## config.mk

```make
export PLATFORM = asap7
export DESIGN_NAME = traffic_light_fsm
export DESIGN_NICKNAME = d
export VERILOG_FILES = /design/src/rtl/traffic_light_fsm.sv
export SDC_FILE = /design/constraint.sdc
export NUM_CORES = 1
export LEC_CHECK = 0
export ABC_CLOCK_PERIOD_IN_PS = 810
export BUFFER_PORTS_ARGS = -buffer_cell BUFx4_ASAP7_75t_R
export CAP_MARGIN = 20
export CORE_ASPECT_RATIO = 1.25
export CORE_MARGIN = 2.5
export CORE_UTILIZATION = 45
export CORNER = TC
export DETAILED_ROUTE_END_ITERATION = 10
export GPL_TIMING_DRIVEN = 0
export HOLD_SLACK_MARGIN = 5.0
export PLACE_DENSITY = 0.68
export REMOVE_ABC_BUFFERS = 1
export SYNTH_ARGS = -nofsm -noshare
export SYNTH_HDL_FRONTEND = slang
export SYNTH_SLANG_ARGS = --single-unit
```

## constraint.sdc

```tcl
# times in ps, capacitances in fF
create_clock -name clk -period 810 [get_ports clk]
set_input_delay 81 -clock clk [delete_from_list [all_inputs] [get_ports clk]]
set_output_delay 81 -clock clk [all_outputs]
set_load 1 [all_outputs]
```

## src/rtl/traffic_light_fsm.sv

```systemverilog
// Traffic-light controller: sequences main/side road lights and the pedestrian
// walk phase, timing each state from the interval value returned by TimeParameters.
module traffic_light_fsm #(
  parameter int unsigned TW       = 4,
  parameter logic [1:0]  INT_BASE = 2'b00,
  parameter logic [1:0]  INT_EXT  = 2'b01,
  parameter logic [1:0]  INT_YEL  = 2'b10
) (
  input  logic          clk,
  input  logic          global_reset,
  input  logic          one_hz_enable,
  input  logic          sensor,
  input  logic          walk_request,
  input  logic          reprogram,
  input  logic [TW-1:0] output_time_value,
  output logic [1:0]    fsm_requested_interval,
  output logic [2:0]    main_lights,
  output logic [2:0]    side_lights,
  output logic          walk_light,
  output logic          expired
);

  typedef enum logic [2:0] {
    S_MG1  = 3'd0,
    S_MG2  = 3'd1,
    S_MY   = 3'd2,
    S_WALK = 3'd3,
    S_SG   = 3'd4,
    S_SGX  = 3'd5,
    S_SY   = 3'd6
  } state_t;

  localparam logic [2:0] LT_RED = 3'b100;
  localparam logic [2:0] LT_YEL = 3'b010;
  localparam logic [2:0] LT_GRN = 3'b001;

  state_t        state_q, state_d;
  logic          count_q, count_d;   // 0 = LOAD phase, 1 = COUNT phase
  logic [TW-1:0] counter_q, counter_d;
  logic          latch_q, latch_d;
  logic          expired_d;
  logic [1:0]    code_d;
  logic [2:0]    main_d, side_d;
  logic          walk_d;

  // State register plus registered outputs
  always_ff @(posedge clk or negedge global_reset) begin
    if (!global_reset) begin
      state_q                <= S_MG1;
      count_q                <= 1'b0;
      counter_q              <= '0;
      latch_q                <= 1'b0;
      expired                <= 1'b0;
      fsm_requested_interval <= INT_BASE;
      main_lights            <= LT_GRN;
      side_lights            <= LT_RED;
      walk_light             <= 1'b0;
    end else begin
      state_q                <= state_d;
      count_q                <= count_d;
      counter_q              <= counter_d;
      latch_q                <= latch_d;
      expired                <= expired_d;
      fsm_requested_interval <= code_d;
      main_lights            <= main_d;
      side_lights            <= side_d;
      walk_light             <= walk_d;
    end
  end

  // Next-state: LOAD samples the interval, COUNT runs it down on ticks
  always_comb begin
    state_d   = state_q;
    count_d   = count_q;
    counter_d = counter_q;
    latch_d   = latch_q | walk_request;
    expired_d = 1'b0;
    if (reprogram) begin
      state_d   = S_MG1;
      count_d   = 1'b0;
      counter_d = '0;
    end else if (!count_q) begin
      count_d   = 1'b1;
      counter_d = output_time_value;
    end else if (one_hz_enable) begin
      if (counter_q > TW'(1)) begin
        counter_d = counter_q - TW'(1);
      end else begin
        expired_d = 1'b1;
        count_d   = 1'b0;
        counter_d = '0;
        case (state_q)
          S_MG1:   state_d = S_MG2;
          S_MG2:   state_d = (sensor || latch_q) ? S_MY : S_MG2;
          S_MY:    state_d = latch_q ? S_WALK : S_SG;
          S_WALK:  state_d = S_SG;
          S_SG:    state_d = sensor ? S_SGX : S_SY;
          S_SGX:   state_d = S_SY;
          S_SY:    state_d = S_MG1;
          default: state_d = S_MG1;
        endcase
        // A request on the entry cycle itself must survive the clear
        if (state_d == S_WALK) latch_d = walk_request;
      end
    end
  end

  // Output decode of the upcoming state
  always_comb begin
    code_d = INT_BASE;
    main_d = LT_RED;
    side_d = LT_RED;
    walk_d = 1'b0;
    case (state_d)
      S_MG1, S_MG2: begin code_d = INT_BASE; main_d = LT_GRN; end
      S_MY:         begin code_d = INT_YEL;  main_d = LT_YEL; end
      S_WALK:       begin code_d = INT_EXT;  walk_d = 1'b1;   end
      S_SG:         begin code_d = INT_BASE; side_d = LT_GRN; end
      S_SGX:        begin code_d = INT_EXT;  side_d = LT_GRN; end
      S_SY:         begin code_d = INT_YEL;  side_d = LT_YEL; end
      default:      begin code_d = INT_BASE; main_d = LT_GRN; end
    endcase
  end

endmodule

```

## asap7_excerpts/config.mk

```make
# Excerpt of asap7/config.mk
# A value set with ?= is a default, which the design's own settings replace.
export DONT_USE_CELLS          = *x1p*_ASAP7* *xp*_ASAP7*
export DONT_USE_CELLS          += SDF* ICG*
export PLACE_DENSITY ?= 0.60
export MIN_ROUTING_LAYER       ?= M2
export MIN_CLK_ROUTING_LAYER   ?= M4
export MAX_ROUTING_LAYER       ?= M7
```

## asap7_excerpts/tech.lef

```lef
# Excerpt of asap7/lef/asap7_tech_1x_201209.lef
LAYER M2
  TYPE ROUTING ;
  DIRECTION HORIZONTAL ;
  WIDTH 0.018 ;
  PITCH 0.045 0.036 ;
END M2
LAYER M3
  TYPE ROUTING ;
  DIRECTION VERTICAL ;
  PITCH 0.036 ;
  WIDTH 0.018 ;
END M3
LAYER M4
  TYPE ROUTING ;
  DIRECTION HORIZONTAL ;
  PITCH 0.048 ;
  WIDTH 0.024 ;
END M4
LAYER M5
  TYPE ROUTING ;
  DIRECTION VERTICAL ;
  PITCH 0.048 ;
  WIDTH 0.024 ;
END M5
LAYER M6
  TYPE ROUTING ;
  DIRECTION HORIZONTAL ;
  PITCH 0.064 ;
  WIDTH 0.032 ;
END M6
LAYER M7
  TYPE ROUTING ;
  DIRECTION VERTICAL ;
  PITCH 0.064 ;
  WIDTH 0.032 ;
  TYPE ROUTING ;
  DIRECTION VERTICAL ;
END M7
# Excerpt of asap7/lef/asap7sc7p5t_28_R_1x_220121a.lef
SITE asap7sc7p5t
  CLASS CORE ;
  SIZE 0.054 BY 0.270 ;
END asap7sc7p5t
```

## asap7_excerpts/setRC.tcl

```tcl
# Excerpt of asap7/setRC.tcl
# kohm/um and fF/um, for estimates until the routed wires are extracted.
set_layer_rc -layer M2 -resistance 4.62311E-02 -capacitance 1.84542E-01
set_layer_rc -layer M3 -resistance 3.63251E-02 -capacitance 1.53955E-01
set_layer_rc -layer M4 -resistance 2.03083E-02 -capacitance 1.89434E-01
set_layer_rc -layer M5 -resistance 1.93005E-02 -capacitance 1.71593E-01
set_layer_rc -layer M6 -resistance 1.18619E-02 -capacitance 1.76146E-01
set_layer_rc -layer M7 -resistance 1.25311E-02 -capacitance 1.47030E-01
set_wire_rc -signal -resistance 3.23151E-02 -capacitance 1.73323E-01
set_wire_rc -clock -resistance 5.13971E-02 -capacitance 1.44549E-01
```

## asap7_excerpts/cells.lib

```liberty
/* An excerpt, not the whole library; the values are those that the flow read. Cells: for some kinds
   of gate, the type with the most instances after synthesis of run 1. Some cells of the worst setup
   path after synthesis of run 1 are included. Delay tables are given for some arcs of that path.
   The other tables are samples, cut to their first index points. Units and nominal conditions, the
   same in each file, are given once. Other cells, attributes and tables are omitted. */
/* asap7/lib/NLDM/asap7sc7p5t_AO_RVT_TT_nldm_211120.lib.gz */
library (asap7sc7p5t_AO_RVT_TT_nldm_211120) {
  delay_model : table_lookup;
  capacitive_load_unit (1,ff);
  leakage_power_unit : "1pW";
  time_unit : "1ps";
  voltage_unit : "1V";
  nom_temperature : 25;
  nom_voltage : 0.7;
  operating_conditions (PVT_0P7V_25C) {
    process : 1;
    temperature : 25;
    voltage : 0.7;
  }
  cell (AO21x1_ASAP7_75t_R) {
    area : 0.08748;
    leakage_power () {
      value : 121.333;
    }
    pin (Y) {
      direction : output;
      function : "(A1 * A2) + (B)";
    }
    pin (A1) {
      direction : input;
      capacitance : 0.556025;
    }
    pin (A2) {
      direction : input;
      capacitance : 0.57002;
    }
    pin (B) {
      direction : input;
      capacitance : 0.570737;
    }
  }
}
/* asap7/lib/NLDM/asap7sc7p5t_INVBUF_RVT_TT_nldm_220122.lib.gz */
library (asap7sc7p5t_INVBUF_RVT_TT_nldm_211120) {
  power_lut_template (power_template_7x7_x1) {
    variable_1 : input_transition_time;
    variable_2 : total_output_net_capacitance;
  }
  cell (INVx1_ASAP7_75t_R) {
    area : 0.04374;
    leakage_power () {
      value : 51.1588;
    }
    pin (Y) {
      direction : output;
      function : "!A";
      internal_power () {
        related_pin : "A";
        rise_power (power_template_7x7_x1) {
          index_1 ("5, 10, 20");
          index_2 ("0.72, 1.44, 2.88");
          values ( \
            "0.121576, 0.124757, 0.126906", \
            "0.116237, 0.119238, 0.120157", \
            "0.114365, 0.116262, 0.120033" \
          );
        }
      }
    }
    pin (A) {
      direction : input;
      capacitance : 0.619928;
    }
  }
}
/* asap7/lib/NLDM/asap7sc7p5t_OA_RVT_TT_nldm_211120.lib.gz */
library (asap7sc7p5t_OA_RVT_TT_nldm_211120) {
  lu_table_template (delay_template_7x7_x1) {
    variable_1 : input_net_transition;
    variable_2 : total_output_net_capacitance;
  }
  cell (OA21x2_ASAP7_75t_R) {
    area : 0.10206;
    pin (Y) {
      direction : output;
      function : "(A1 * B) + (A2 * B)";
      timing () {
        related_pin : "A2";
        timing_sense : positive_unate;
        timing_type : combinational;
        cell_rise (delay_template_7x7_x1) {
          index_1 ("5, 10, 20, 40, 80, 160, 320");
          index_2 ("1.44, 2.88, 5.76, 11.52, 23.04, 46.08, 92.16");
          values ( \
            "20.4887, 24.1613, 30.5242, 42.2934, 65.2524, 110.895, 202.052", \
            "21.9589, 25.6327, 31.9927, 43.7654, 66.7226, 112.372, 203.535", \
            "25.0815, 28.7889, 35.1427, 46.9353, 69.8954, 115.543, 206.698", \
            "30.4579, 34.2161, 40.6171, 52.3912, 75.3931, 120.895, 212.078", \
            "37.5219, 41.3087, 47.7612, 59.6693, 82.7728, 128.479, 219.645", \
            "46.9983, 50.9958, 57.5729, 69.4294, 92.5003, 138.457, 229.699", \
            "59.203, 63.6629, 70.8794, 82.654, 105.725, 151.373, 243.092" \
          );
        }
      }
    }
    pin (A1) {
      direction : input;
      capacitance : 0.554684;
    }
    pin (A2) {
      direction : input;
      capacitance : 0.584891;
    }
    pin (B) {
      direction : input;
      capacitance : 0.572654;
    }
  }
}
/* asap7/lib/NLDM/asap7sc7p5t_SEQ_RVT_TT_nldm_220123.lib */
library (asap7sc7p5t_SEQ_RVT_TT_nldm_220123) {
  power_lut_template (passive_power_template_7x1) {
    variable_1 : input_transition_time;
  }
  cell (DFFASRHQNx1_ASAP7_75t_R) {
    area : 0.37908;
    leakage_power () {
      value : 288.555;
    }
    pin (QN) {
      direction : output;
      function : "IQN";
    }
    pin (CLK) {
      direction : input;
      capacitance : 0.462899;
      internal_power () {
        when : "(!D * !RESETN * !SETN * !QN)";
        rise_power (passive_power_template_7x1) {
          index_1 ("5, 10");
          values ( \
            "0.267014, 0.264108" \
          );
        }
      }
    }
    pin (D) {
      direction : input;
      capacitance : 0.561679;
    }
    pin (RESETN) {
      direction : input;
      capacitance : 0.73979;
    }
    pin (SETN) {
      direction : input;
      capacitance : 1.07945;
    }
    ff (IQN,IQNN) {
      clear : "!SETN";
      clocked_on : "CLK";
      next_state : "!D";
      preset : "!RESETN";
    }
  }
}
/* asap7/lib/NLDM/asap7sc7p5t_SIMPLE_RVT_TT_nldm_211120.lib.gz */
library (asap7sc7p5t_SIMPLE_RVT_TT_nldm_211120) {
  lu_table_template (delay_template_7x7_x1) {
    variable_1 : input_net_transition;
    variable_2 : total_output_net_capacitance;
  }
  cell (AND2x2_ASAP7_75t_R) {
    area : 0.08748;
    leakage_power () {
      value : 149.786;
    }
    pin (Y) {
      direction : output;
      function : "(A * B)";
    }
    pin (A) {
      direction : input;
      capacitance : 0.483326;
    }
    pin (B) {
      direction : input;
      capacitance : 0.526322;
    }
  }
  cell (AND2x4_ASAP7_75t_R) {
    area : 0.1458;
    pin (Y) {
      direction : output;
      function : "(A * B)";
      timing () {
        related_pin : "B";
        timing_sense : positive_unate;
        timing_type : combinational;
        cell_rise (delay_template_7x7_x1) {
          index_1 ("5, 10, 20, 40, 80, 160, 320");
          index_2 ("2.88, 5.76, 11.52, 23.04, 46.08, 92.16, 184.32");
          values ( \
            "18.6756, 22.2682, 28.5449, 40.2857, 63.2685, 109.031, 200.424", \
            "20.1789, 23.7591, 30.0405, 41.7883, 64.7817, 110.548, 201.936", \
            "23.3771, 26.9482, 33.2286, 44.9868, 67.9941, 113.772, 205.17", \
            "28.2726, 31.9331, 38.3142, 50.109, 73.11, 118.879, 210.289", \
            "34.775, 38.4717, 44.768, 56.6828, 79.77, 125.643, 216.998", \
            "43.2358, 47.1337, 53.5716, 65.3114, 88.4222, 134.665, 225.958", \
            "53.4335, 57.8262, 64.5998, 76.3532, 99.2799, 145.099, 236.736" \
          );
        }
      }
    }
    pin (A) {
      direction : input;
      capacitance : 1.02282;
    }
    pin (B) {
      direction : input;
      capacitance : 0.986417;
    }
  }
}
```

* Yosys cells after proc, flatten, opt, wreduce, memory -nomap -nowiden
Index checks and enable logic that the tools add are counted.
** Cells by class
- Multipliers :: 0
- Add/sub/neg operators :: 1
- Reduce and logical (&&, ||, !) cells :: 6
- Equal/unequal tests :: 12
- Divide/modulo/power cells :: 0
- $lt $le $gt $ge :: 1
- Shift operators :: 0
- Bitwise gates (word level) :: 1
- Multiplexer cells :: 33
** Operator list (number)
- $mux 3 :: 9
- $pmux 3 s6 :: 1
- $mux 4 :: 4
- $eq 3x2->1 const B :: 5
- $eq 3x3->1 const B :: 5
- $mux 1 :: 14
- $pmux 3 s2 :: 2
- $reduce_or 2->1 :: 3
- $gt 4x1->1 const B :: 1
- $mux 2 :: 2
- $pmux 2 s2 :: 1
- $reduce_or 4->1 :: 1
- $sub 4x1->4 const B :: 1
- $eq 3x1->1 const B :: 1
- $logic_not 3->1 :: 1
- $ne 3x3->1 const B :: 1
- $logic_or 1x1->1 :: 1
- $or 1x1->1 :: 1
** Storage, ports and cells
- Bits in latches :: 0
- Bits in read-only memories :: 0
- Register bits after elaboration :: 19
- Bits in writable memories :: 0
- Bits of input ports :: 10
- Output and inout port bits :: 10
- Memories :: 0

* Depth between registers and ports, before layout
Gate-level depths: netlist of run 1.
- Depth in word-level cells :: 14
- Depth in mapped cells :: 8
- Depth with buffers taken out :: 6

* Worst setup path after synthesis of run 1
OpenSTA, ideal clock, no wires.
- Kind :: flip-flop to flip-flop
- Start :: register count_q
- End :: register fsm_requested_interval[0]
- Library setup time :: 18.5 ps
- Data arrival time :: 270.8 ps
- Stages on the path, launching flop included :: 8
- Setup slack :: 520.8 ps
- Data required time :: 791.5 ps
- Path through :: DFFASRHQNx1 -> INVx1 -> AND5x1 -> OA21x2 -> OA21x2 -> BUFx2 -> XOR2x1 -> AND2x4
** Between the ends
- Longest elaborated chain between the ends :: 5
- Elaborated cells on any way between the ends :: 9
- Classes of those cells :: 4 x eq/ne; 3 x mux; 2 x reduce/logical
** Ends and longest elaborated chain
- from (decl) :: RTL line 38 : logic count_q, count_d;
- from (signal assigned) :: RTL line 60 : count_q <= count_d;
- $mux 3 * :: RTL line 82 : end else if (!count_q) begin
- $mux 3 * :: RTL line 78 : if (reprogram) begin
- named net state_d[1] :: RTL line 37 : state_t state_q, state_d;
- $eq 3x3->1 or $eq 3x2->1 (tied branches) :: RTL line 114 : case (state_d)
- $reduce_or 2->1 (no source line)
- $pmux 2 s2 * :: RTL line 114
- named net code_d[0] :: RTL line 42 : logic [1:0] code_d;
- to (signal assigned) :: RTL line 64 : fsm_requested_interval <= code_d;
- to (decl) :: RTL line 16 : output logic [1:0] fsm_requested_interval,
Mark *: on every way through the listed nets, which the timed path passes. The rest lies on a longest branch.
A chain may end at the register's enable or synchronous reset.

* Worst setup path after layout of run 1
- Start :: register counter_q[1]
- End :: register fsm_requested_interval[0]
** Between the ends
- Longest elaborated chain between the ends :: 8
- Elaborated cells on any way between the ends :: 12
- Classes of those cells :: 1 x order compare; 4 x eq/ne; 5 x mux; 2 x reduce/logical
** Ends and longest elaborated chain
- from (decl) :: RTL line 39 : logic [TW-1:0] counter_q, counter_d;
- from (signal assigned) :: RTL line 61 : counter_q <= counter_d;
- $gt 4x1->1 * :: RTL line 86 : if (counter_q > TW'(1)) begin
- $mux 3 * :: RTL line 86
- $mux 3 * :: RTL line 85 : end else if (one_hz_enable) begin
- $mux 3 * :: RTL line 82
- $mux 3 * :: RTL line 78
- named net state_d[2] :: RTL line 37
- $eq 3x3->1 or $eq 3x2->1 (tied branches) :: RTL line 114
- $reduce_or 2->1 (no source line)
- $pmux 2 s2 * :: RTL line 114
- named net code_d[0] :: RTL line 42
Marked as above.

* The excerpt's cells in the synthesized netlist of run 1
** Instances and area
- INVx1 :: number 22, total area 0.962 um^2
- DFFASRHQNx1 :: number 19, total area 7.203 um^2
- AND2x2 :: number 8, total area 0.700 um^2
- AO21x1 :: number 8, total area 0.700 um^2
- OA21x2 :: number 4, total area 0.408 um^2
- AND2x4 :: number 1, total area 0.146 um^2
- other types (20) :: number 38, total area 4.039 um^2
- all cells :: number 100, total area 14.157 um^2

* Slew, load and delay along the worst setup path after synthesis of run 1
OpenSTA, ideal clock, no wires.
** Start of the path
- Kind :: flip-flop to flip-flop
- Clock arrival at the launching flip-flop :: 0.0 ps
** Arcs
- DFFASRHQNx1 :: pins CLK->QN, edges rise->fall, slew at the input 0.0 ps, fanout 6, load 3.83 fF, cell delay 69.9 ps
- INVx1 :: pins A->Y, edges fall->rise, slew at the input 44.2 ps, fanout 5, load 3.17 fF, cell delay 30.5 ps
- AND5x1 :: pins D->Y, edges rise->rise, slew at the input 37.2 ps, fanout 6, load 3.29 fF, cell delay 55.6 ps
- OA21x2 :: pins A2->Y, edges rise->rise, slew at the input 38.9 ps, fanout 1, load 0.57 fF, cell delay 27.9 ps
- OA21x2 :: pins B->Y, edges rise->rise, slew at the input 9.2 ps, fanout 1, load 0.53 fF, cell delay 20.5 ps
- BUFx2 :: pins A->Y, edges rise->rise, slew at the input 8.5 ps, fanout 4, load 3.26 fF, cell delay 22.5 ps
- XOR2x1 :: pins B->Y, edges rise->rise, slew at the input 18.3 ps, fanout 1, load 0.99 fF, cell delay 22.9 ps
- AND2x4 :: pins B->Y, edges rise->rise, slew at the input 21.6 ps, fanout 1, load 0.56 fF, cell delay 20.9 ps
** At the end point
- Data arrival time :: 270.8 ps
- Data required time :: 791.5 ps
- Setup slack :: 520.8 ps

==> results of run 1 <==
## stage by stage
step / instance area (µm²) / setup WS (ps)
global placement: 17.9 / 502
floorplan: 14.7 / 524
finish: 18.3 / 499
global route: 18.3 / 487
CTS: 18.3 / 498
detailed placement: 17.9 / 501
## worst max-delay path: cells and delay by family (launching register included)
| family | cells | cell delay [ps] |
|---|---|---|
| AO/OA/AOI/OAI | 1 | 37 |
| AND/OR/NAND/NOR | 4 | 131 |
| flip-flops | 1 | 92 |
| XOR/XNOR | 1 | 33 |
## how the worst max path moves through the flow
| stage | startpoint | endpoint | depth (start not counted) |
|---|---|---|---|
| 6_report | counter_q[1] | fsm_requested_interval[0] | 6 |
| 5_1_grt | counter_q[1] | fsm_requested_interval[0] | 6 |
| 4_1_cts | counter_q[1] | fsm_requested_interval[0] | 6 |
| 3_3_place_gp | one_hz_enable | fsm_requested_interval[0] | 7 |
| 3_5_place_dp | one_hz_enable | fsm_requested_interval[0] | 7 |
| 2_1_floorplan | counter_q[1] | fsm_requested_interval[0] | 6 |
## registers in the layout, indices dropped and copies added, names as in the netlist
name and flops:
walk_light 1, count_q 1, side_lights 3, main_lights 3, counter_q 4, expired 1
latch_q 1, fsm_requested_interval 2, state_q 3
## metal layers
layer,track usage,vias up,routed length [µm]
M7,0,-,0
M4,0.0126,15,20
M6,0,0,0
M3,0.0645,45,137
M5,0.0127,0,13
M2,0.0559,507,92
M1,-,381,-
## cells in the final DEF, fill, tap and decap left out
| master | instances |
|---|---|
| NAND3x2 | 1 |
| OR2x2 | 1 |
| OR4x1 | 2 |
| AO21x2 | 1 |
| AOI21x1 | 2 |
| BUFx4 | 19 |
| AND2x2 | 8 |
| BUFx2 | 3 |
| AND4x1 | 3 |
| XOR2x1 | 1 |
| NAND2x1 | 4 |
| NOR2x1 | 2 |
| AND3x1 | 5 |
| AND5x1 | 1 |
| OA21x2 | 4 |
| OR3x1 | 2 |
| AO21x1 | 8 |
| AND2x4 | 1 |
| OA211x2 | 5 |
| INVx1 | 22 |
| DFFASRHQNx1 | 19 |
| AND4x2 | 1 |
| AO22x1 | 1 |
| OR3x2 | 1 |
| BUFx10 | 1 |
| TIEHIx1 | 19 |
| OAI21x1 | 1 |
## power by group through the flow
stage               combinational [mW]  clock, mW  sequential (mW)
CTS                            0.00988     0.0180           0.0211
global placement               0.00976          0           0.0217
floorplan                      0.00680          0           0.0216
finish                         0.00986     0.0175           0.0211
global route                    0.0105     0.0186           0.0212
detailed placement             0.00986          0           0.0218
## logic make-up (layout without fill, tap and decap cells)
kind of cell	after synthesis	in the layout	share of synthesized area
AOI/OAI and AO/OA	22	22	0.161
buffers and inverters	25	45	0.0886
DFF	19	19	0.509
xor gates and xnor gates	1	1	0.0124
and+or+nand+nor	32	32	0.227
other	1	19	0.00309
## layout make-up
| cell class | count | share of cell area |
|---|---|---|
| clock buffer | 4 | 0.0231 |
| inverter | 22 | 0.0526 |
| multi-input combinational | 55 | 0.309 |
| sequential | 19 | 0.394 |
| tap | 44 | 0.0701 |
| tie | 19 | 0.0454 |
| timing repair buffer | 19 | 0.106 |
==> metrics.txt, run 1 <==
Leak Pwr 13.6 nW; ys async rst share 1.00; #FFs+latches synth 19; Synth top area share 0.509; Post-CTS Hold Buffers 0; # port buffers 19; ANT cells 0; Int Pwr 0.0336 mW; Max stage delay on crit path 92 ps; Reg power frac 0.435; Yosys cell types 26; slew margin rel. 0.762; filler-free cell count of the finished design 182; Clock Root Buffer BUFx2; # placed instances ~180; Synth warnings 1; Tightest Hold Check Type input port to asynchronous set/reset pin; Hold Fails Final Rpt 0; largest net degree at the start of global routing 20; most frequent cell after synthesis INVx1; # Max-Cap Violations 0; power density over cell area 2650 nW/µm²; Fillers 165; via count 948; Die W roughly 10 µm; Worst R2R Path Depth 6; RePlAce Congestion 0.459; core area slightly below 30 µm²; Switching Share 0.308; setup TNS after final layout 0 ps; Final Power 0.0485 mW; ANT nets after route 0; worst vdd ir 1.22 mV; syn avg cell area 0.142 µm²; GR Util All Layers 0.0301; Critical Path RT 841 ps; Top FF cell, synth DFFASRHQNx1; crit path max fanout 8; CP Capture Type flop; DIE HEIGHT around 11 µm; vias per cell 5.21; final hold slack 35.1 ps; post-synth top area cell DFFASRHQNx1; Worst-path clk slew between 30 and 40 ps; Detailed Route WL 264 µm; initial core utilization 0.480; final setup vio count 0; Area growth syn-to-layout 29.2%; Clock power frac 0.361; final max-slew violation count 0; sequential fraction of the synthesis area 0.509; Clock Path Buffers 2; number of top-level pins 20; CP max stage cell DFFASRHQNx1; clock skew 3.82 ps; die footprint about 110 µm²; router iterations before antenna repair 2; Sequential Area about 7.2 µm²; TritonCTS Sinks 19; fmax 3.22 GHz; detailed placement HPWL 211 µm; htree depth 1; Mapped Area 14.2 µm²; status finished clean; DRC 0; Worst R2R Setup Slack 499 ps; Final Core Density 0.620; ratio of cells with drive above 1 in the final layout 0.333; CTS tree built; Reg-to-Reg Start counter_q[1]; WL per Instance 1.45 µm; crit-path cells NAND3x2, OR3x2, OR4x1, AOI21x1, XOR2x1, AND2x4; Row Count 22; fin crit period 311 ps; NetSw 0.0149 mW; Gate power share 0.203; reg-to-reg critical path endpoint fsm_requested_interval[0]; synth top area cells DFFASRHQNx1 51%, INVx1 6.8%, AND2x2 4.9%; final net count roughly 150; overflow left after global routing 0; Syn Inst Count 100; RSZ-0062 raised after global routing false; Least-Margin Pin Slew 76.3 ps; clock latency on the worst-skew pair 46 ps; top post-synthesis cells by count 22 x INVx1, 19 x DFFASRHQNx1, 8 x AND2x2, 8 x AO21x1; total CTS buffers 3; cts repair resizes 0; postcts setup bufs 0; Critical Path AT 342 ps; startpoint types flop; Final Cycle Share 0.384; vias in the first global route 958; DR iter-0 viols 15; global-route wire length before repair 434 µm; Multi-input gate area 5.66 µm²; CP Class flop to flop
(Power assumes the default switching activity.)
==> inputs of run 2 (changes only) <==
- ABC_CLOCK_PERIOD_IN_PS: 810 -> 290
- clock period: 810 -> 290 ps (I/O delays scaled with it)
==> metrics.txt, run 2 (synthesis results as in run 1) <==
Buf/Inv on CP 1; Die W 10.0 µm; CP Class flop to flop; slew margin rel. 0.772; Detailed Route WL 290 µm; CP Capture Type flop; vias per cell about 5; htree depth 1; TritonCTS Sinks 19; Clock Root Buffer BUFx2; power density over cell area between 7000 and 8000 nW/µm²; cts repair resizes 0; total CTS buffers 3; worst vdd ir around 3.4 mV; Fillers between 150 and 200; ratio of cells with drive above 1 in the final layout 0.399; # Max-Cap Violations 0; fin crit period 285 ps; critical path's top delay family flip-flops; global-route wire length before repair 465 µm; most common cell after layout, fill and taps aside INVx1; CTS tree built; crit path max fanout 6; Placement Setup Slack -13.8 ps; ANT cells 0; clock latency on the worst-skew pair 46 ps; most frequent cells in the layout 22 x INVx1, 19 x DFFASRHQNx1, 19 x TIEHIx1, 19 x BUFx4; Critical Path RT 321 ps; Area growth syn-to-layout 37.9%; # port buffers 19; Max stage delay on crit path 83 ps; DP Area ~18 µm²; RePlAce Congestion around 0.46; Clock Path Buffers 2; startpoint types flop; final setup vio count 0; Reg with most FFs counter_q; largest net degree at the start of global routing 18; final max-slew violation count 0; clock skew 3.87 ps; status finished clean; vias in the first global route 1012; DRC 0; CP max stage cell DFFASRHQNx1; initial core utilization 0.480; Critical Path AT 316 ps; Worst-path clk slew 33 ps; CP dominant cell by count OA21x2; Least-Margin Pin Slew 73.0 ps; DR iter-0 viols 23; RSZ-0062 raised after global routing false; overflow left after global routing 0; Largest register FFs 4; Leak Pwr 15.4 nW; via count between 1000 and 1500; post-route cell area 19.5 µm²; Final Cycle Share 0.982; core area 29.5 µm²; final setup margin 5.11 ps; ANT nets after route 0; router iterations before antenna repair 2; DIE HEIGHT 11.3 µm; GR Util All Layers 0.0322; final net count 164; Tightest Hold Check Type input port to flop; die footprint 113 µm²; fmax 3.51 GHz; Row Count 22; number of top-level pins 20; crit-path cells BUFx3, AND5x1, OA21x2, OA21x2, XOR2x1, AND2x4; WL per Instance around 1.5 µm; detailed placement HPWL 211 µm; Hold Fails Final Rpt 0
## run 2: layout make-up
cell class / count / area, µm² / area share
clock buffers: 4 / 0.423 / 0.0217
inverters: 22 / 0.962 / 0.0493
multi-input cells: 55 / 5.66 / 0.290
flip-flops and latches: 19 / 7.20 / 0.369
well taps: 44 / 1.28 / 0.0657
tie cells: 19 / 0.831 / 0.0426
repair buffers: 34 / 3.16 / 0.162
## run 2: final timing paths
check / startpoint / to / slack, ps / depth (start not counted)
setup reg to reg: counter_q[2] / fsm_requested_interval[0] / 5 / 6
hold reg to reg: state_q[2] / walk_light / 82 / 1
hold / removal: output_time_value[2] / counter_q[2] / 8 / 3
min in group asynchronous: global_reset / main_lights[0] / 19 / 4
setup / recovery: counter_q[2] / fsm_requested_interval[0] / 5 / 6
max in group asynchronous: global_reset / fsm_requested_interval[0] / 208 / 5
## run 2: tightest hold or removal path, cell delays in order
cell     delay (ps)
BUFx4            22
NAND2x1          13
AOI21x1          10
## run 2: layer usage
| layer | global-route usage | part of all wire | wire length [µm] | up-vias |
|---|---|---|---|---|
| M3 | 0.0710 | 0.54 | 156 | 49 |
| M6 | 0 | 0 | 0 | 0 |
| M7 | 0 | 0 | 0 | - |
| M1 | - | - | - | 410 |
| M2 | 0.0603 | 0.34 | 98 | 535 |
| M5 | 0.0127 | 0.045 | 13 | 0 |
| M4 | 0.0112 | 0.076 | 22 | 15 |
## run 2: what timing repair did
action / CTS / global route
pin swaps: 1 / 2
hold buffers: 6 / 0
setup buffers: 5 / 4
endpoints found under the setup margin: 3 / 4
hold endpoints to repair: 21 / 0
## run 2: per-stage QoR
stage | util | hold WS [ps] | setup TNS, ps | power (mW) | cells
2_1_floorplan | - | 2.33 | 0 | 0.0792 | 115
3_3_place_gp | 0.606 | 38.6 | -22.9 | 0.0879 | 178
3_5_place_dp | 0.606 | 38.9 | -24.5 | 0.0883 | 178
4_1_cts | 0.650 | 6.98 | 0 | 0.140 | 193
5_1_grt | 0.662 | 5.64 | 0 | 0.146 | 197
6_report | 0.662 | 7.99 | 0 | 0.141 | 197
## run 2: power breakdown
part / switching, mW / internal, mW / total, mW
Clock: 0.0242 / 0.0251 / 0.0493
Combinational: 0.0160 / 0.0180 / 0.0340
Sequential: 0.00315 / 0.0544 / 0.0575
Total: 0.0434 / 0.0974 / 0.141
